$ cat config.mk
export PLATFORM = ihp-sg13g2
export DESIGN_NAME = and_add_flag_unit
export DESIGN_NICKNAME = d
export VERILOG_FILES = /design/src/rtl/and_add_flag_unit_pkg.sv /design/src/rtl/and_add_flag_unit_flag_calc.sv /design/src/rtl/and_add_flag_unit.sv
export SDC_FILE = /design/constraint.sdc
export NUM_CORES = 1
export LEC_CHECK = 0
export ABC_AREA = 0
export BUFFER_PORTS_ARGS = -buffer_cell sg13g2_buf_4
export CAP_MARGIN = 20
export CORE_MARGIN = 18
export CORE_UTILIZATION = 40
export DETAILED_ROUTE_END_ITERATION = 8
export PLACE_DENSITY = 0.74
export SYNTH_ARGS = -nofsm -noshare
export SYNTH_HDL_FRONTEND = slang
export SYNTH_HIERARCHICAL = 1
export SYNTH_SLANG_ARGS = --single-unit
$ cat constraint.sdc
create_clock -name clk -period 3.2 [get_ports clk]
set_input_delay 0.48 -clock clk [delete_from_list [all_inputs] [get_ports clk]]
set_output_delay 0.48 -clock clk [all_outputs]
set_load 0.01 [all_outputs]
$ cat src/rtl/and_add_flag_unit_pkg.sv
// Shared definitions for the AND/ADD execute slice: widths, flag bit positions,
// operand-size and operation codes.
package and_add_flag_unit_pkg;

    localparam int unsigned DataW = 32;
    localparam int unsigned FlagW = 6;

    localparam int unsigned FlagCf = 0;
    localparam int unsigned FlagPf = 1;
    localparam int unsigned FlagAf = 2;
    localparam int unsigned FlagZf = 3;
    localparam int unsigned FlagSf = 4;
    localparam int unsigned FlagOf = 5;

    // Code 2'b11 is not architecturally defined and is handled like 32-bit.
    typedef enum logic [1:0] {
        Sz8     = 2'b00,
        Sz16    = 2'b01,
        Sz32    = 2'b10,
        Sz32Alt = 2'b11
    } op_size_e;

    typedef enum logic {
        OpAnd = 1'b0,
        OpAdd = 1'b1
    } op_e;

    function automatic logic even_parity(input logic [7:0] byte_i);
        return ~^byte_i;
    endfunction

endpackage

$ cat src/rtl/and_add_flag_unit_flag_calc.sv
// Combinational x86-style status flag generation for the selected operand size.
module and_add_flag_unit_flag_calc
    import and_add_flag_unit_pkg::*;
(
    input  logic [DataW-1:0] a_i,
    input  logic [DataW-1:0] b_i,
    input  logic [DataW-1:0] s_i,
    input  logic             c4_i,
    input  logic             c8_i,
    input  logic             c16_i,
    input  logic             c32_i,
    input  op_size_e         op_size_i,
    input  logic             is_add_i,
    output logic [FlagW-1:0] flags_o
);

    logic a_msb;
    logic b_msb;
    logic s_msb;
    logic slice_zero;
    logic size_carry;

    always_comb begin
        a_msb      = a_i[31];
        b_msb      = b_i[31];
        s_msb      = s_i[31];
        slice_zero = (s_i == '0);
        size_carry = c32_i;
        case (op_size_i)
            Sz8: begin
                a_msb      = a_i[7];
                b_msb      = b_i[7];
                s_msb      = s_i[7];
                slice_zero = (s_i[7:0] == 8'h00);
                size_carry = c8_i;
            end
            Sz16: begin
                a_msb      = a_i[15];
                b_msb      = b_i[15];
                s_msb      = s_i[15];
                slice_zero = (s_i[15:0] == 16'h0000);
                size_carry = c16_i;
            end
            default: begin
            end
        endcase
    end

    always_comb begin
        flags_o         = '0;
        // Parity always looks at the low byte, whatever the operand size.
        flags_o[FlagPf] = even_parity(s_i[7:0]);
        flags_o[FlagZf] = slice_zero;
        flags_o[FlagSf] = s_msb;
        if (is_add_i) begin
            flags_o[FlagCf] = size_carry;
            flags_o[FlagAf] = c4_i;
            flags_o[FlagOf] = (a_msb == b_msb) && (s_msb != a_msb);
        end
    end

    // Only the sign bits of the operands matter for overflow.
    logic unused_operand_bits;
    assign unused_operand_bits = ^{a_i[30:16], a_i[14:8], a_i[6:0],
                                   b_i[30:16], b_i[14:8], b_i[6:0]};

endmodule

$ cat src/rtl/and_add_flag_unit.sv
// Execute-stage slice: 32-bit AND or ADD with sized status flags, one-cycle
// registered result, flags and valid.
module and_add_flag_unit
    import and_add_flag_unit_pkg::*;
(
    input  logic             clk,
    input  logic             rst,
    input  logic             valid_in,
    input  logic             op_sel,
    input  logic [1:0]       op_size,
    input  logic [DataW-1:0] sr1,
    input  logic [DataW-1:0] sr2,
    output logic [DataW-1:0] res,
    output logic [FlagW-1:0] flags,
    output logic             valid_out
);

    logic [DataW-1:0] res_d, res_q;
    logic [FlagW-1:0] flags_d, flags_q;
    logic             valid_d, valid_q;

    logic [DataW-1:0] and_res;
    logic [DataW-1:0] add_res;
    logic             c4, c8, c16, c32;
    logic             is_add;

    assign and_res = sr1 & sr2;
    assign is_add  = (op_e'(op_sel) == OpAdd);

    // Adder split at the flag boundaries so the intermediate carries are visible.
    logic [4:0]  sum_n0;
    logic [4:0]  sum_n1;
    logic [8:0]  sum_b1;
    logic [16:0] sum_hw;

    always_comb begin
        sum_n0  = {1'b0, sr1[3:0]} + {1'b0, sr2[3:0]};
        c4      = sum_n0[4];
        sum_n1  = {1'b0, sr1[7:4]} + {1'b0, sr2[7:4]} + {4'b0, c4};
        c8      = sum_n1[4];
        sum_b1  = {1'b0, sr1[15:8]} + {1'b0, sr2[15:8]} + {8'b0, c8};
        c16     = sum_b1[8];
        sum_hw  = {1'b0, sr1[31:16]} + {1'b0, sr2[31:16]} + {16'b0, c16};
        c32     = sum_hw[16];
        add_res = {sum_hw[15:0], sum_b1[7:0], sum_n1[3:0], sum_n0[3:0]};
    end

    always_comb begin
        res_d   = is_add ? add_res : and_res;
        valid_d = valid_in;
    end

    and_add_flag_unit_flag_calc u_flag_calc (
        .a_i       (sr1),
        .b_i       (sr2),
        .s_i       (res_d),
        .c4_i      (c4),
        .c8_i      (c8),
        .c16_i     (c16),
        .c32_i     (c32),
        .op_size_i (op_size_e'(op_size)),
        .is_add_i  (is_add),
        .flags_o   (flags_d)
    );

    // Captures every edge; valid only tags the data, it never gates it.
    always_ff @(posedge clk or posedge rst) begin
        if (rst) begin
            res_q   <= '0;
            flags_q <= '0;
            valid_q <= 1'b0;
        end else begin
            res_q   <= res_d;
            flags_q <= flags_d;
            valid_q <= valid_d;
        end
    end

    assign res       = res_q;
    assign flags     = flags_q;
    assign valid_out = valid_q;

endmodule

$ cat ihp-sg13g2_excerpts/config.mk
# Excerpt of ihp-sg13g2/config.mk
# A value set with ?= is a default, which the design's own settings replace.
export DONT_USE_CELLS += \
sg13g2_lgcp_1 \
sg13g2_sighold \
sg13g2_slgcp_1 \
sg13g2_dfrbp_2
export IO_PLACER_V ?= Metal2
export IO_PLACER_H ?= Metal3
export MIN_ROUTING_LAYER    ?= Metal2
export MAX_ROUTING_LAYER    ?= Metal5
$ cat ihp-sg13g2_excerpts/tech.lef
# Excerpt of ihp-sg13g2/lef/sg13g2_tech.lef
LAYER Metal2
  TYPE ROUTING ;
  DIRECTION VERTICAL ;
  PITCH 0.48 ;
  WIDTH 0.20 ;
END Metal2
LAYER Metal3
  TYPE ROUTING ;
  DIRECTION HORIZONTAL ;
  PITCH 0.42 ;
  WIDTH 0.20 ;
END Metal3
LAYER Metal4
  TYPE ROUTING ;
  DIRECTION VERTICAL ;
  PITCH 0.48 ;
  WIDTH 0.20 ;
END Metal4
LAYER Metal5
  TYPE ROUTING ;
  DIRECTION HORIZONTAL ;
  PITCH 0.42 ;
  WIDTH 0.20 ;
END Metal5
# Excerpt of ihp-sg13g2/lef/sg13g2_stdcell.lef
SITE CoreSite
  CLASS CORE ;
  SIZE 0.48 BY 3.78 ;
END CoreSite
$ cat ihp-sg13g2_excerpts/setRC.tcl
# Excerpt of ihp-sg13g2/setRC.tcl
# Resistance in kohm and capacitance in pF, per um of wire. Final timing uses extracted values instead.
set_layer_rc -layer Metal2 -resistance 2.53519E-03 -capacitance 1.69121E-04
set_layer_rc -layer Metal3 -resistance 1.54329E-03 -capacitance 1.82832E-04
set_layer_rc -layer Metal4 -resistance 6.31424E-04 -capacitance 1.66454E-04
set_layer_rc -layer Metal5 -resistance 6.84051E-04 -capacitance 8.57431E-05
set_wire_rc -signal -resistance 2.07259E-03 -capacitance 1.73072E-04
set_wire_rc -clock -resistance 2.48603E-03 -capacitance 1.44812E-04
$ cat ihp-sg13g2_excerpts/cells.lib
/* Excerpt of the cell library that the flow read, with its values unchanged. Cells: for some kinds
   of gate, the type with the most total area after synthesis of run 1. It also covers part of the
   worst setup path after layout of run 1. Delay tables are given for some arcs of that path, cut to
   the rows and columns near its slews and loads. Of an arc's conditions, only those that set its
   delay on the path are kept. Further tables are examples, with their first few index points only.
   Other cells, attributes and tables are omitted. */
/* ihp-sg13g2/lib/sg13g2_stdcell_typ_1p20V_25C.lib */
library (sg13g2_stdcell_typ_1p20V_25C) {
  delay_model : table_lookup;
  capacitive_load_unit (1,pf);
  leakage_power_unit : "1pW";
  time_unit : "1ns";
  voltage_unit : "1V";
  nom_temperature : 25;
  nom_voltage : 1.2;
  operating_conditions (sg13g2_stdcell_typ_1p20V_25C) {
    process : 1;
    temperature : 25;
    voltage : 1.2;
  }
  lu_table_template (TIMING_DELAY_7x7ds1) {
    variable_1 : input_net_transition;
    variable_2 : total_output_net_capacitance;
  }
  power_lut_template (passive_POWER_7x1ds1) {
    variable_1 : input_transition_time;
  }
  cell (sg13g2_a21oi_1) {
    area : 9.072;
    cell_leakage_power : 114.477;
    pin (Y) {
      direction : "output";
      function : "!((A1*A2)+B1)";
    }
    pin (A1) {
      direction : "input";
      capacitance : 0.00301392;
      rise_capacitance : 0.00298592;
      fall_capacitance : 0.00304192;
    }
    pin (A2) {
      direction : "input";
      capacitance : 0.00304949;
      rise_capacitance : 0.00309582;
      fall_capacitance : 0.00300316;
    }
    pin (B1) {
      direction : "input";
      capacitance : 0.00287829;
      rise_capacitance : 0.0029488;
      fall_capacitance : 0.00280779;
    }
  }
  cell (sg13g2_a221oi_1) {
    area : 14.5152;
    pin (Y) {
      direction : "output";
      function : "!((A1*A2)+(B1*B2)+C1)";
      timing () {
        related_pin : "B1";
        timing_sense : negative_unate;
        timing_type : combinational;
        when : "(A1 * !A2 * B2 * !C1)";
        cell_rise (TIMING_DELAY_7x7ds1) {
          index_1 ("0.0186, 0.0966, 0.174");
          index_2 ("0.001, 0.0234, 0.039");
          values ( \
            "0.0954356, 0.296232, 0.433787", \
            "0.122105, 0.32595, 0.464102", \
            "0.141586, 0.351917, 0.490416" \
          );
        }
      }
    }
    pin (A1) {
      direction : "input";
      capacitance : 0.00296655;
      rise_capacitance : 0.00294125;
      fall_capacitance : 0.00299185;
    }
    pin (A2) {
      direction : "input";
      capacitance : 0.00300247;
      rise_capacitance : 0.00305076;
      fall_capacitance : 0.00295419;
    }
    pin (B1) {
      direction : "input";
      capacitance : 0.00292453;
      rise_capacitance : 0.00291621;
      fall_capacitance : 0.00293285;
    }
    pin (B2) {
      direction : "input";
      capacitance : 0.00302059;
      rise_capacitance : 0.00308525;
      fall_capacitance : 0.00295594;
    }
    pin (C1) {
      direction : "input";
      capacitance : 0.0028559;
      rise_capacitance : 0.00293337;
      fall_capacitance : 0.00277843;
    }
  }
  cell (sg13g2_buf_4) {
    area : 14.5152;
    pin (X) {
      direction : "output";
      function : "A";
      timing () {
        related_pin : "A";
        timing_sense : positive_unate;
        timing_type : combinational;
        cell_fall (TIMING_DELAY_7x7ds1) {
          index_1 ("0.0186, 0.0966");
          index_2 ("0.001, 0.0936");
          values ( \
            "0.0624446, 0.126646", \
            "0.0998451, 0.165055" \
          );
        }
      }
    }
    pin (A) {
      direction : "input";
      capacitance : 0.00370215;
      rise_capacitance : 0.0038592;
      fall_capacitance : 0.00354511;
    }
  }
  cell (sg13g2_dfrbpq_1) {
    area : 48.9888;
    cell_leakage_power : 510.516;
    pin (Q) {
      direction : "output";
      function : "IQ";
    }
    pin (CLK) {
      direction : "input";
      capacitance : 0.00276968;
      rise_capacitance : 0.00296935;
      fall_capacitance : 0.00253673;
      internal_power () {
        rise_power (passive_POWER_7x1ds1) {
          index_1 ("0.0186, 0.0966, 0.174");
          values ( \
            "0.0110468, 0.0106605, 0.0106869" \
          );
        }
      }
    }
    pin (D) {
      direction : "input";
      capacitance : 0.00141962;
      rise_capacitance : 0.00140953;
      fall_capacitance : 0.00142972;
    }
    pin (RESET_B) {
      direction : "input";
      capacitance : 0.00508666;
      rise_capacitance : 0.00509659;
      fall_capacitance : 0.00507838;
    }
    ff (IQ,IQN) {
      clear : "RESET_B'";
      clocked_on : "CLK";
      next_state : "D";
    }
  }
  cell (sg13g2_nand2_1) {
    area : 7.2576;
    cell_leakage_power : 81.2456;
    pin (Y) {
      direction : "output";
      function : "!(A*B)";
    }
    pin (A) {
      direction : "input";
      capacitance : 0.00288593;
      rise_capacitance : 0.00292764;
      fall_capacitance : 0.00284422;
    }
    pin (B) {
      direction : "input";
      capacitance : 0.00297812;
      rise_capacitance : 0.00309603;
      fall_capacitance : 0.0028602;
    }
  }
  cell (sg13g2_nand4_1) {
    area : 10.8864;
    pin (Y) {
      direction : "output";
      function : "!(A*B*C*D)";
      timing () {
        related_pin : "A";
        timing_sense : negative_unate;
        timing_type : combinational;
        cell_fall (TIMING_DELAY_7x7ds1) {
          index_1 ("0.0966, 0.174");
          index_2 ("0.001, 0.0234, 0.039");
          values ( \
            "0.0832838, 0.269501, 0.392465", \
            "0.101703, 0.302745, 0.426483" \
          );
        }
      }
    }
    pin (A) {
      direction : "input";
      capacitance : 0.00287103;
      rise_capacitance : 0.00290247;
      fall_capacitance : 0.00283958;
    }
    pin (B) {
      direction : "input";
      capacitance : 0.00301034;
      rise_capacitance : 0.00310698;
      fall_capacitance : 0.00291369;
    }
    pin (C) {
      direction : "input";
      capacitance : 0.00302907;
      rise_capacitance : 0.00313842;
      fall_capacitance : 0.00291972;
    }
    pin (D) {
      direction : "input";
      capacitance : 0.00299934;
      rise_capacitance : 0.00312127;
      fall_capacitance : 0.00287742;
    }
  }
  cell (sg13g2_nor2_1) {
    area : 7.2576;
    cell_leakage_power : 82.9235;
    pin (Y) {
      direction : "output";
      function : "!(A+B)";
    }
    pin (A) {
      direction : "input";
      capacitance : 0.00304068;
      rise_capacitance : 0.00301218;
      fall_capacitance : 0.00306918;
    }
    pin (B) {
      direction : "input";
      capacitance : 0.00291906;
      rise_capacitance : 0.00299277;
      fall_capacitance : 0.00284534;
    }
  }
  cell (sg13g2_nor4_1) {
    area : 10.8864;
    pin (Y) {
      direction : "output";
      function : "!(A+B+C+D)";
      timing () {
        related_pin : "A";
        timing_sense : negative_unate;
        timing_type : combinational;
        cell_rise (TIMING_DELAY_7x7ds1) {
          index_1 ("0.0186, 0.0966");
          index_2 ("0.001, 0.0234");
          values ( \
            "0.11587, 0.382602", \
            "0.141161, 0.408673" \
          );
        }
      }
    }
    pin (A) {
      direction : "input";
      capacitance : 0.00298675;
      rise_capacitance : 0.0029524;
      fall_capacitance : 0.00302109;
    }
    pin (B) {
      direction : "input";
      capacitance : 0.003003;
      rise_capacitance : 0.00299387;
      fall_capacitance : 0.00301212;
    }
    pin (C) {
      direction : "input";
      capacitance : 0.00297233;
      rise_capacitance : 0.00298617;
      fall_capacitance : 0.00295848;
    }
    pin (D) {
      direction : "input";
      capacitance : 0.00283259;
      rise_capacitance : 0.00292446;
      fall_capacitance : 0.00274073;
    }
  }
  cell (sg13g2_o21ai_1) {
    area : 9.072;
    cell_leakage_power : 126.64;
    pin (Y) {
      direction : "output";
      function : "!((A1+A2)*B1)";
      timing () {
        related_pin : "A2";
        timing_sense : negative_unate;
        timing_type : combinational;
        cell_fall (TIMING_DELAY_7x7ds1) {
          index_1 ("0.0186, 0.0966");
          index_2 ("0.001, 0.0234");
          values ( \
            "0.0393224, 0.133673", \
            "0.0625656, 0.168741" \
          );
        }
      }
    }
    pin (A1) {
      direction : "input";
      capacitance : 0.00337155;
      rise_capacitance : 0.00346418;
      fall_capacitance : 0.00327892;
    }
    pin (A2) {
      direction : "input";
      capacitance : 0.0033406;
      rise_capacitance : 0.00352754;
      fall_capacitance : 0.00315366;
    }
    pin (B1) {
      direction : "input";
      capacitance : 0.00320963;
      rise_capacitance : 0.00329962;
      fall_capacitance : 0.00311964;
    }
  }
  cell (sg13g2_or4_1) {
    area : 14.5152;
    pin (X) {
      direction : "output";
      function : "(A+B+C+D)";
      timing () {
        related_pin : "B";
        timing_sense : positive_unate;
        timing_type : combinational;
        cell_fall (TIMING_DELAY_7x7ds1) {
          index_1 ("0.0966, 0.174, 0.3294");
          index_2 ("0.001, 0.0234");
          values ( \
            "0.207851, 0.294941", \
            "0.227657, 0.315357", \
            "0.258387, 0.349032" \
          );
        }
      }
    }
    pin (A) {
      direction : "input";
      capacitance : 0.00258785;
      rise_capacitance : 0.00260102;
      fall_capacitance : 0.00257468;
    }
    pin (B) {
      direction : "input";
      capacitance : 0.00249715;
      rise_capacitance : 0.00253225;
      fall_capacitance : 0.00246206;
    }
    pin (C) {
      direction : "input";
      capacitance : 0.00246439;
      rise_capacitance : 0.00251537;
      fall_capacitance : 0.00241342;
    }
    pin (D) {
      direction : "input";
      capacitance : 0.00238229;
      rise_capacitance : 0.00248657;
      fall_capacitance : 0.00227801;
    }
  }
}
**Cells and area after synthesis of run 1, for the excerpt's cell types**

Instances and area:

| library cell | number | total area (µm²) |
|---|---|---|
| dfrbpq_1 | 39 | 1910.6 |
| o21ai_1 | 64 | 580.6 |
| a21oi_1 | 41 | 372.0 |
| nor2_1 | 48 | 348.4 |
| nand2_1 | 43 | 312.1 |
| a221oi_1 | 11 | 159.7 |
| nor4_1 | 12 | 130.6 |
| or4_1 | 2 | 29.0 |
| nand4_1 | 2 | 21.8 |
| types not in the excerpt (21) | 211 | 2108.0 |
| all cells | 473 | 5972.7 |

**Cell delays on the worst setup path of the routed design of run 1**

Extracted parasitics: loads include the wires, and delays are computed at the effective capacitance, not at the whole load.

- Path type: input-to-reg
- Input arrival: 0.4800 ns

Arcs:

| library cell | arc | edge in and out | wire delay to the input (ns) | input slew (ns) | load capacitance (pF) | cell delay (ns) |
|---|---|---|---|---|---|---|
| buf_4 | A -> X | fall -> fall | 0.0001 | 0.0001 | 0.0193 | 0.0662 |
| a21oi_2 | A2 -> Y | fall -> rise | 0.0002 | 0.0282 | 0.0128 | 0.0893 |
| o21ai_1 | A2 -> Y | rise -> fall | 0.0001 | 0.0765 | 0.0102 | 0.0986 |
| a221oi_1 | B1 -> Y | fall -> rise | 0.0002 | 0.0769 | 0.0092 | 0.1901 |
| nor4_2 | B -> Y | rise -> fall | 0.0001 | 0.1787 | 0.0131 | 0.1035 |
| nor4_2 | A -> Y | fall -> rise | 0.0002 | 0.0661 | 0.0150 | 0.2107 |
| nor2_2 | A -> Y | rise -> fall | 0.0003 | 0.1836 | 0.0076 | 0.0814 |
| a221oi_1 | A1 -> Y | fall -> rise | 0.0000 | 0.0517 | 0.0147 | 0.2423 |
| a221oi_1 | C1 -> Y | rise -> fall | 0.0002 | 0.2418 | 0.0085 | 0.1084 |
| or4_1 | B -> X | fall -> fall | 0.0001 | 0.1023 | 0.0161 | 0.2680 |
| a221oi_1 | B1 -> Y | fall -> rise | 0.0002 | 0.0851 | 0.0128 | 0.2253 |
| nand3b_1 | A_N -> Y | rise -> rise | 0.0002 | 0.2193 | 0.0079 | 0.1386 |
| a21o_1 | A2 -> X | rise -> rise | 0.0001 | 0.0580 | 0.0114 | 0.1343 |
| o21ai_1 | A1 -> Y | rise -> fall | 0.0001 | 0.0592 | 0.0113 | 0.1060 |
| nor4_1 | A -> Y | fall -> rise | 0.0001 | 0.0912 | 0.0036 | 0.1705 |
| nand4_1 | A -> Y | rise -> fall | 0.0000 | 0.1291 | 0.0041 | 0.1176 |
| or2_1 | B -> X | fall -> fall | 0.0000 | 0.1064 | 0.0037 | 0.1288 |
| a21oi_1 | A2 -> Y | fall -> rise | 0.0000 | 0.0312 | 0.0034 | 0.0734 |

- Arrival: 3.0350 ns
- Data required time: 3.3010 ns
- Slack: 0.2661 ns

==> results of run 1 <==
## kinds of logic after synthesis
| family | after synthesis |
|---|---|
| AOI/OAI and AO/OA | 134 |
| xor gates and xnor gates | 30 |
| buffers and inverters | 61 |
| DFF | 39 |
| muxes | 8 |
| and+or+nand+nor | 201 |
## layout make-up
cell class	count	area share, %
Inverter	29	2.07
Timing Repair Buffer	132	22.9
Multi-Input combinational cell	373	48.3
Clock buffer	9	1.71
Sequential cell	39	25.0
Clock inverter	1	0.0712
## critical path, cell delays in order
cell,delay (ns)
sg13g2_buf_4,0.07
sg13g2_a21oi_2,0.09
sg13g2_o21ai_1,0.10
sg13g2_a221oi_1,0.19
sg13g2_nor4_2,0.10
sg13g2_nor4_2,0.21
sg13g2_nor2_2,0.08
sg13g2_a221oi_1,0.24
sg13g2_a221oi_1,0.11
sg13g2_or4_1,0.27
sg13g2_a221oi_1,0.23
sg13g2_nand3b_1,0.14
sg13g2_a21o_1,0.13
sg13g2_o21ai_1,0.11
sg13g2_nor4_1,0.17
sg13g2_nand4_1,0.12
sg13g2_or2_1,0.13
sg13g2_a21oi_1,0.07
## routing by layer
metal   wire [um]  up-vias  global-route usage (%)  share of wire, %
Metal1          -     1876                       -                 -
Metal2       7510     1526                    19.2                54
Metal3       5950       68                    11.1                43
Metal4        311        2                       0               2.3
Metal5         15        -                       0              0.11
## synthesized netlist by cell type
library cell,instances
sg13g2_a21o_1,9
sg13g2_a21oi_1,41
sg13g2_a21oi_2,1
sg13g2_a221oi_1,11
sg13g2_a22oi_1,8
sg13g2_and2_1,20
sg13g2_and3_1,3
sg13g2_buf_1,29
sg13g2_buf_2,3
sg13g2_dfrbpq_1,39
sg13g2_inv_1,29
sg13g2_mux2_1,4
sg13g2_mux2_2,4
sg13g2_nand2_1,43
sg13g2_nand2b_1,5
sg13g2_nand3_1,17
sg13g2_nand3b_1,3
sg13g2_nand4_1,2
sg13g2_nor2_1,48
sg13g2_nor2_2,1
sg13g2_nor2b_1,9
sg13g2_nor3_1,19
sg13g2_nor4_1,12
sg13g2_nor4_2,2
sg13g2_o21ai_1,64
sg13g2_or2_1,13
sg13g2_or3_1,2
sg13g2_or4_1,2
sg13g2_xnor2_1,21
sg13g2_xor2_1,9
## metrics by stage
stage / std cells / setup slack (ns)
3_5_place_dp: 572 / -0.0561
4_1_cts: 582 / 0.182
3_3_place_gp: 572 / 0.000740
5_1_grt: 583 / 0.0120
6_report: 583 / 0.266
2_1_floorplan: 473 / 0.293
## sequential cells by signal (all words and copies together) (netlist names)
signal / cells
valid_out: 1
flags: 6
res: 32
## timing repair
| item | CTS | global route |
|---|---|---|
| setup endpoints to repair | 0 | 1 |
| gates resized for setup | 0 | 2 |
| setup buffers | 0 | 1 |
## path summary, 6_finish.rpt
| kind | startpoint | to | slack [ns] | depth (start not counted) |
|---|---|---|---|---|
| worst max-delay path | sr2[0] | flags[3]$_DFF_PP0_ | 0.27 | 18 |
| worst min-delay path | valid_in | valid_out$_DFF_PP0_ | 0.34 | 1 |
| max in group asynchronous | rst | res[10]$_DFF_PP0_ | 1.90 | 5 |
| min in group asynchronous | rst | valid_out$_DFF_PP0_ | 0.58 | 2 |
## power groups by stage
stage,combinational [mW],sequential [mW],clock (mW)
2_1_floorplan,0.211,0.757,0
3_3_place_gp,0.391,0.748,0
3_5_place_dp,0.401,0.748,0
4_1_cts,0.402,0.741,0.222
5_1_grt,0.443,0.743,0.240
6_report,0.401,0.741,0.218
==> results by group, run 1 <==
Critical path
  • CP endpoint kind: flop
  • WS Path Type: in2reg
  • Data arrival time at the worst-slack endpoint: approximately 3 ns
  • Crit Path Max Fanout: 4
  • Data required time of the critical path: between 3 and 4 ns
  • Worst setup SP type: primary input

Run status
  • Status: finished, final reports clean

Clock network
  • Longest Clk Path Bufs: 2
  • Clk Tree Root Cell: sg13g2_buf_4
  • Post-cts hold buffer count: 0
  • Clock sink count: 39
  • Clock tree from TritonCTS: done
  • CTS H-tree lvls: 3
  • Clock buffer count from CTS: 9
  • Clock slew at the register clock pins of the worst setup and hold paths: approximately 0.040 ns

Global route
  • Wire length of the first global-routing pass: 20.9 mm
  • Grt total ovfl: 0
  • Via count of the first global-routing pass: approximately 3,300
  • Total global routing track utilization: roughly 7.3%
  • Pin count of the biggest net entering global routing: 9
  • Initial antenna violation count: 0

Synthesis
  • Synthesis-stage register bit count: 39
  • Dominant combinational cell family by area after synthesis: simple AND/OR/NAND/NOR gates
  • Cell taking the most area after synthesis: sg13g2_dfrbpq_1
  • Sequential-to-total area share from yosys stat: around a third
  • Post-synthesis net count: approximately 540
  • Fraction of the mapped netlist area in simple logic gates: ~30%
  • Total of warnings raised by yosys: 4
  • Distinct cell type count after synthesis: 30
  • Leading post-synthesis cells by cell area: sg13g2_dfrbpq_1, sg13g2_o21ai_1, sg13g2_a21oi_1, sg13g2_nor2_1, sg13g2_nand2_1
  • Fraction of the mapped netlist area in compound gates: approximately 22%
  • Share of the synthesized area in the top cell type: 32.0%
  • Mean instance size in the synthesized netlist: around 13 um2
  • Syn Inst Count: about 470
  • Post-synthesis xor/xnor area fraction: around 7.3%
  • Mapped cell area: 5970 um2
  • Portion of netlist area occupied by mux cells: 2.55%

Layout
  • Area of combinational cells with multiple inputs: 3690 um2
  • Final net count: about 650
  • Sequential standard cell area: roughly 1900 um2
  • Most frequent cells in the layout: sg13g2_buf_4, sg13g2_o21ai_1, sg13g2_nor2_1, sg13g2_nand2_1, sg13g2_a21oi_1
  • Post-layout util: 51.8%
  • Most common library cell in the layout ignoring fill and taps: sg13g2_buf_4
  • Number of antenna cells inserted: 0
  • Syn-to-layout area delta: 27.9%
  • Fill cell total of the finished layout: 880
  • Proportion of layout cells with a drive suffix above 1: 22.0%
  • Final non-filler cell area: approximately 7600 um2

Floorplanning
  • Height of the chip: approximately 160 um
  • Area inside the core boundary: approximately 15,000 um2
  • Total die area: 25,000 um2
  • Tap cell count: 0
  • Number of rows in the core area: 32
  • Count of boundary I/O pins: between 100 and 150
  • Starting density of the core: 40.5%
  • Horizontal die dimension: 158 um

Timing
  • Period Utilization, post-route: 91.7%
  • Max-fanout violation count: 0
  • Crit path time final: between 2 and 3 ns
  • Hold violation total from the final report: 0
  • Highest Clock Rate: between 0.3 and 0.4 GHz
  • Least-Margin Pin Slew: between 0.2 and 0.3 ns
  • Normalized max-slew margin: about nine tenths
  • TNS Setup: 0 ns
  • Setup repair after global routing missed its margin: no
  • Worst hold slack after final layout: ~0.34 ns
  • Max-slew violation count: 0
  • Final setup violation count: 0

Pwr
  • Switching Power: 327 uW
  • Clock share of power: 16.1%
  • Register share of total power: 54.5%
  • Leakage component of the power: between 400 and 500 nW
  • Maximum ir drop on the vdd rail: ~0.0018 V
  • Post-route total power: between 1 and 1.5 mW
  • Switching fraction of total power: between 20 and 25%
  • Combinational share of power: just under 30%
  • Power per cell area: roughly 180 nW/um2
  • Internal power contribution: approximately 1.0 mW

Routing
  • Detailed-route wire length: approximately 14 mm
  • Total via count after detailed routing: 3,472
  • Residual antenna-violating net count after detailed routing: 0
  • Avg WL per Cell: approximately 24 um
  • DRC violation count after routing: 0
  • Number of iterations in the first detailed-routing pass: 4
  • Initial DRC count: approximately 230
  • Vias per cell: 5.96

Worst hold path
  • Path type of the worst min-delay path: in2reg

Placement
  • Final HPWL from detailed placement: between 10 and 15 mm
  • Weighted congestion reported at the end of routability-driven placement: about 0.51
  • DP Area: approximately 7500 um2
  • Number of port buffers: between 100 and 150

Job
  • Number of max-cap violations: 0
No activity file was read; power rests on OpenSTA's default activity.
==> run 2, diff against run 1 <==
- SKIP_CTS_REPAIR_TIMING: not set -> 1
- clock period: 3.2 -> 3.4 ns (I/O delays scaled with it)
==> run 2 against run 1 <==
Sequential share of layout area is 0.22 points higher. Global-route usage is 0.11 points lower. Total power is 6.3% lower. Via count is 0.92% higher. Core utilization is 0.44 points lower. Cell area is 0.85% lower. Sequential cell count stayed put. First-iteration DRC count is 5.2% lower. Non-clock buffer count is 5 lower. Highest routed layer unchanged.
==> results by group, run 2 (synthesis gave the netlist of run 1 again) <==
Run status
  • Status: finished, final reports clean

Timing
  • Normalized max-slew margin: 89.4% (+0.67 points)
  • Least-Margin Pin Slew: 0.266 ns (-0.0167 ns)
  • Worst hold slack after final layout: 0.369 ns (+0.0338 ns)
  • Max-slew violation count: 0 (unchanged)
  • Setup repair after global routing missed its margin: no
  • TNS Setup: 0 ns (unchanged)
  • Crit path time final: about 3.1 ns
  • Period Utilization, post-route: 90.8%
  • Min setup slack post-route: 0.312 ns (+0.0460 ns)
  • Highest Clock Rate: 0.324 GHz
  • Max-fanout violation count: 0 (unchanged)
  • Hold violation total from the final report: 0 (unchanged)
  • Final setup violation count: 0 (unchanged)

Pwr
  • Switching fraction of total power: 23.9% (-0.14 points)
  • Clock share of power: 16.0% (about the same)
  • Leakage component of the power: 493 nW (+0.21%)
  • Maximum ir drop on the vdd rail: 0.00374 V (+110%)
  • Register share of total power: 54.6% (about the same)
  • Switching Power: 305 uW (-6.8%)
  • Power per cell area: 168 nW/um2 (-5.5%)
  • Internal power contribution: 969 uW (-6.1%)
  • Combinational share of power: 29.4% (about the same)
  • Post-route total power: 1.27 mW (-6.3%)

Critical path
  • Worst setup SP type: primary input
  • CP endpoint kind: flop
  • Cell-by-cell listing of the critical path: buf_4 -> a21oi_2 -> o21ai_1 -> a221oi_1 -> nor4_2 -> nor4_2 -> nor2_2 -> a221oi_1 -> a221oi_1 -> or4_1 -> a221oi_1 -> nand3b_1 -> a21o_1 -> o21ai_1 -> nor4_1 -> nand4_1 -> or2_1 -> a21oi_1
  • Top delay family on crit path: compound AO/OA/AOI/OAI gates
  • Master of the slowest instance on the critical path: sg13g2_or4_1
  • Data required time of the critical path: 3.51 ns (+0.21 ns)
  • Data arrival time at the worst-slack endpoint: 3.19 ns (+0.16 ns)
  • Worst stage delay on the critical path: 0.26 ns (about the same)
  • Total buffers and inverters traversed by the critical path: 1 (unchanged)
  • Crit path top cell by count: sg13g2_a221oi_1
  • Crit Path Max Fanout: 5 (+1)
  • WS Path Type: in2reg

Layout
  • Flip-flop count of the largest register, all copies and words added: 32 (unchanged)
  • Proportion of layout cells with a drive suffix above 1: 21.6% (-0.33 points)
  • Final Instance Count excl. Fillers: 578 (-0.86%)
  • Syn-to-layout area delta: 26.9%
  • Final non-filler cell area: 7580 um2 (-0.85%)
  • Post-layout util: 51.4% (-0.44 points)
  • Most common library cell in the layout ignoring fill and taps: sg13g2_buf_4
  • Most frequent cells in the layout: sg13g2_buf_4, sg13g2_o21ai_1, sg13g2_nor2_1, sg13g2_nand2_1, sg13g2_a21oi_1
  • Number of antenna cells inserted: 0 (unchanged)
  • Final net count: 649 (-0.76%)

Placement
  • Number of port buffers: 108 (unchanged)
  • Dpl cells: 568 (-0.70%)
  • Weighted congestion reported at the end of routability-driven placement: 0.506 (-0.20%)
  • Final HPWL from detailed placement: 11.6 mm (-1.0%)
  • Placement Setup Slack: 0.0975 ns (+0.154 ns)
  • DP Area: 7440 um2 (-0.39%)

Worst hold path
  • Path type of the worst min-delay path: in2reg

Global route
  • Initial antenna violation count: 0 (unchanged)
  • Via count of the first global-routing pass: 3,420 (+2.2%)
  • Grt total ovfl: 0 (unchanged)
  • Total global routing track utilization: 7.23% (-0.11 points)
  • Pin count of the biggest net entering global routing: 9 (unchanged)
  • Wire length of the first global-routing pass: 20.8 mm (-0.52%)

Floorplanning
  • Starting density of the core: 40.5% (unchanged)
  • Total die area: 25,000 um2 (unchanged)
  • Number of rows in the core area: 32 (unchanged)
  • Horizontal die dimension: 158 um (unchanged)
  • Tap cell count: 0 (unchanged)
  • Height of the chip: 158 um (unchanged)
  • Count of boundary I/O pins: 109 (unchanged)
  • Area inside the core boundary: 14,700 um2 (unchanged)

Routing
  • Vias per cell: 6.06 (+1.8%)
  • Total via count after detailed routing: 3,504 (+0.92%)
  • DRC violation count after routing: 0 (unchanged)
  • Initial DRC count: 220 (-5.2%)
  • Residual antenna-violating net count after detailed routing: 0 (unchanged)
  • Avg WL per Cell: 23.6 um (-0.18%)
  • Number of iterations in the first detailed-routing pass: 4 (unchanged)
  • Detailed-route wire length: 13.7 mm (-1.0%)

Clock network
  • Clock sink count: 39 (unchanged)
  • Longest Clk Path Bufs: 2 (unchanged)
  • Clock buffer count from CTS: 9 (unchanged)
  • CTS H-tree lvls: 3 (unchanged)
  • Clock slew at the register clock pins of the worst setup and hold paths: 0.04 ns (about the same)
  • Clk Tree Root Cell: sg13g2_buf_4
  • Clock tree from TritonCTS: done

Job
  • Number of max-cap violations: 0 (unchanged)
[run 2: layer usage]
| layer | vias to the layer above | wire, um | track usage (%) |
|---|---|---|---|
| Metal4 | 3 | 403 | 0 |
| Metal5 | - | 8 | 0 |
| Metal2 | 1545 | 7330 | 18.3 |
| Metal1 | 1867 | - | - |
| Metal3 | 89 | 5910 | 11.4 |
[run 2: worst paths after layout]
path                       depth (start not counted)  slack, ns             endpoint     start
max                                               18       0.31   flags[3]$_DFF_PP0_    sr2[0]
min                                                1       0.37  valid_out$_DFF_PP0_  valid_in
max in group asynchronous                          4       2.26    res[10]$_DFF_PP0_       rst
min in group asynchronous                          2       0.61     res[3]$_DFF_PP0_       rst
[run 2: layout make-up]
| cell class | count | area, um2 |
|---|---|---|
| timing repair buffer | 127 | 1710 |
| inverter | 29 | 158 |
| clock inverter | 1 | 5.44 |
| sequential | 39 | 1910 |
| clock buffer | 9 | 131 |
| multi-input combinational | 373 | 3670 |
| fill | 886 | 7170 |
[run 2: power by group through the flow]
stage / Combinational (mW) / Sequential, mW / Clock [mW]
6_report: 0.374 / 0.696 / 0.204
2_1_floorplan: 0.198 / 0.713 / 0
3_3_place_gp: 0.366 / 0.703 / 0
5_1_grt: 0.413 / 0.699 / 0.229
4_1_cts: 0.376 / 0.697 / 0.210
3_5_place_dp: 0.375 / 0.703 / 0
==> run 3, diff against run 2 <==
- CORE_MARGIN: 18 -> 22
- PLACE_DENSITY: 0.74 -> not set
- PLACE_DENSITY_LB_ADDON: not set -> 0.25
==> run 3 against run 2 <==
Sequential cell count unchanged. Critical path depth stayed put. Combinational power about the same. Critical endpoint unchanged. Total power barely moved.
==> results by group, run 3 (synthesis gave the netlist of run 1 again) <==
Run status
  • Status: finished, final reports clean

Placement
  • Weighted congestion reported at the end of routability-driven placement: 0.530 (+4.9%)
  • Number of port buffers: 108 (unchanged)
  • Placement Setup Slack: 0.0794 ns (-0.0180 ns)
  • Final HPWL from detailed placement: 12.1 mm (+3.6%)
  • DP Area: 7440 um2 (unchanged)

Critical path
  • Worst stage delay on the critical path: 0.25 ns (about the same)
  • Total buffers and inverters traversed by the critical path: 1 (unchanged)
  • Top delay family on crit path: simple AND/OR/NAND/NOR gates
  • Cell-by-cell listing of the critical path: buf_4 -> and2_1 -> nor4_1 -> o21ai_1 -> nor4_2 -> nor4_2 -> o21ai_1 -> nand3b_1 -> a221oi_1 -> or4_1 -> a221oi_1 -> nand3b_1 -> a221oi_1 -> o21ai_1 -> nor4_1 -> nand4_1 -> or2_1 -> a21oi_1
  • Worst setup SP type: primary input
  • Master of the slowest instance on the critical path: sg13g2_a221oi_1
  • Data required time of the critical path: 3.51 ns (about the same)
  • Data arrival time at the worst-slack endpoint: 3.22 ns (+0.03 ns)
  • Crit Path Max Fanout: 5 (unchanged)
  • WS Path Type: in2reg
  • CP endpoint kind: flop

Layout
  • Flip-flop count of the largest register, all copies and words added: 32 (unchanged)
  • Proportion of layout cells with a drive suffix above 1: 21.6% (unchanged)
  • Final net count: 649 (unchanged)
  • Final non-filler cell area: 7580 um2 (unchanged)
  • Syn-to-layout area delta: 26.9% (unchanged)
  • Most common library cell in the layout ignoring fill and taps: sg13g2_buf_4
  • Post-layout util: 51.4% (unchanged)
  • Number of antenna cells inserted: 0 (unchanged)
  • Most frequent cells in the layout: sg13g2_buf_4, sg13g2_o21ai_1, sg13g2_nor2_1, sg13g2_nand2_1, sg13g2_a21oi_1

Floorplanning
  • Tap cell count: 0 (unchanged)
  • Area inside the core boundary: 14,700 um2 (unchanged)
  • Number of rows in the core area: 32 (unchanged)
  • Total die area: 27,600 um2 (+10%)
  • Count of boundary I/O pins: 109 (unchanged)
  • Horizontal die dimension: 166 um (+5.1%)
  • Starting density of the core: 40.5% (unchanged)
  • Height of the chip: 166 um (+5.1%)

Pwr
  • Combinational share of power: 29.5% (about the same)
  • Switching Power: 305 uW (+0.17%)
  • Register share of total power: 54.6% (about the same)
  • Internal power contribution: 969 uW (about the same)
  • Post-route total power: 1.27 mW (about the same)
  • Maximum ir drop on the vdd rail: 0.00373 V (-0.16%)
  • Power per cell area: 168 nW/um2 (about the same)
  • Switching fraction of total power: 23.9% (+0.030 points)
  • Leakage component of the power: 493 nW (about the same)
  • Clock share of power: 15.9% (about the same)

Routing
  • Detail Route Metal3 WL: 6.00 mm (+1.6%)
  • Total via count after detailed routing: 3,471 (-0.94%)
  • Initial DRC count: 238 (+8.2%)
  • Highest routed layer: Metal4
  • Metal4 routed WL: 255 um (-37%)
  • Avg WL per Cell: 24.6 um (+4.1%)
  • Residual antenna-violating net count after detailed routing: 0 (unchanged)
  • Vias per cell: 6.01 (-0.94%)
  • DRC violation count after routing: 0 (unchanged)
  • Wire length on Metal2: 7.94 mm (+8.4%)
  • Number of iterations in the first detailed-routing pass: 4 (unchanged)
  • Detailed-route wire length: 14.2 mm (+4.1%)

Timing
  • Highest Clock Rate: 0.322 GHz (-0.58%)
  • Max-slew violation count: 0 (unchanged)
  • Max-fanout violation count: 0 (unchanged)
  • Crit path time final: 3.11 ns (+0.0181 ns)
  • Normalized max-slew margin: 88.7% (-0.64 points)
  • Setup repair after global routing missed its margin: no
  • Min setup slack post-route: 0.294 ns (-0.0181 ns)
  • Hold violation total from the final report: 0 (unchanged)
  • Least-Margin Pin Slew: 0.282 ns (+0.0161 ns)
  • Period Utilization, post-route: 91.4% (+0.53 points)
  • Final setup violation count: 0 (unchanged)
  • TNS Setup: 0 ns (unchanged)

Global route
  • Initial antenna violation count: 0 (unchanged)
  • Grt total ovfl: 0 (unchanged)
  • Total global routing track utilization: 6.96% (-0.27 points)
  • Pin count of the biggest net entering global routing: 9 (unchanged)
  • Wire length of the first global-routing pass: 22.4 mm (+8.0%)
  • Via count of the first global-routing pass: 3,492 (+2.1%)

Clock network
  • CTS H-tree lvls: 3 (unchanged)
  • Clk Tree Root Cell: sg13g2_buf_4
  • Clock buffer count from CTS: 9 (unchanged)
  • Longest Clk Path Bufs: 2 (unchanged)
  • Clock slew at the register clock pins of the worst setup and hold paths: 0.05 ns (about the same)
  • Clock sink count: 39 (unchanged)
  • Clock tree from TritonCTS: done

Worst hold path
  • Worst hold path endpoint: valid_out$_DFF_PP0_
  • Hold Path Origin: valid_in
  • Path type of the worst min-delay path: in2reg
  • Worst hold path depth: 1 (unchanged)

Job
  • Number of max-cap violations: 0 (unchanged)
[run 3: stage by stage]
stage | hold WS [ns] | cells
after global placement | 0.603 | 568
after global routing | 0.348 | 578
final | 0.371 | 578
after floorplan | 0.542 | 473
after CTS | 0.363 | 578
after detailed placement | 0.606 | 568
[run 3: routing by layer]
layer   GRT usage [%]  vias to the layer above
Metal5              0                        -
Metal4              0                        0
Metal3           10.5                       60
Metal2           18.2                     1540
Metal1              -                     1871
[run 3: final cells by class]
cell class                 instances  area (um2)
clock buffer                       9         131
multi-input combinational        373        3670
inverter                          29         158
sequential                        39        1910
clock inverter                     1        5.44
timing repair buffer             127        1710
fill                             883        7170
[run 3: worst max path at each step]
| stage | start | endpoint | slack (ns) | cells past startpoint |
|---|---|---|---|---|
| after floorplan | sr2[9] | flags[3]$_DFF_PP0_ | 0.46 | 20 |
| after global placement | sr2[12] | flags[3]$_DFF_PP0_ | 0.17 | 18 |
| after detailed placement | sr2[12] | flags[3]$_DFF_PP0_ | 0.08 | 18 |
| after CTS | sr2[12] | flags[3]$_DFF_PP0_ | 0.31 | 18 |
| after global routing | sr1[9] | flags[3]$_DFF_PP0_ | 0.01 | 18 |
| final | sr2[12] | flags[3]$_DFF_PP0_ | 0.29 | 18 |
[run 3: power groups by stage]
stage	Clock (mW)	Sequential, mW	Combinational (mW)
after floorplan	0	0.713	0.198
after global placement	0	0.703	0.369
after detailed placement	0	0.703	0.377
after CTS	0.208	0.697	0.378
after global routing	0.226	0.699	0.414
final	0.202	0.696	0.376
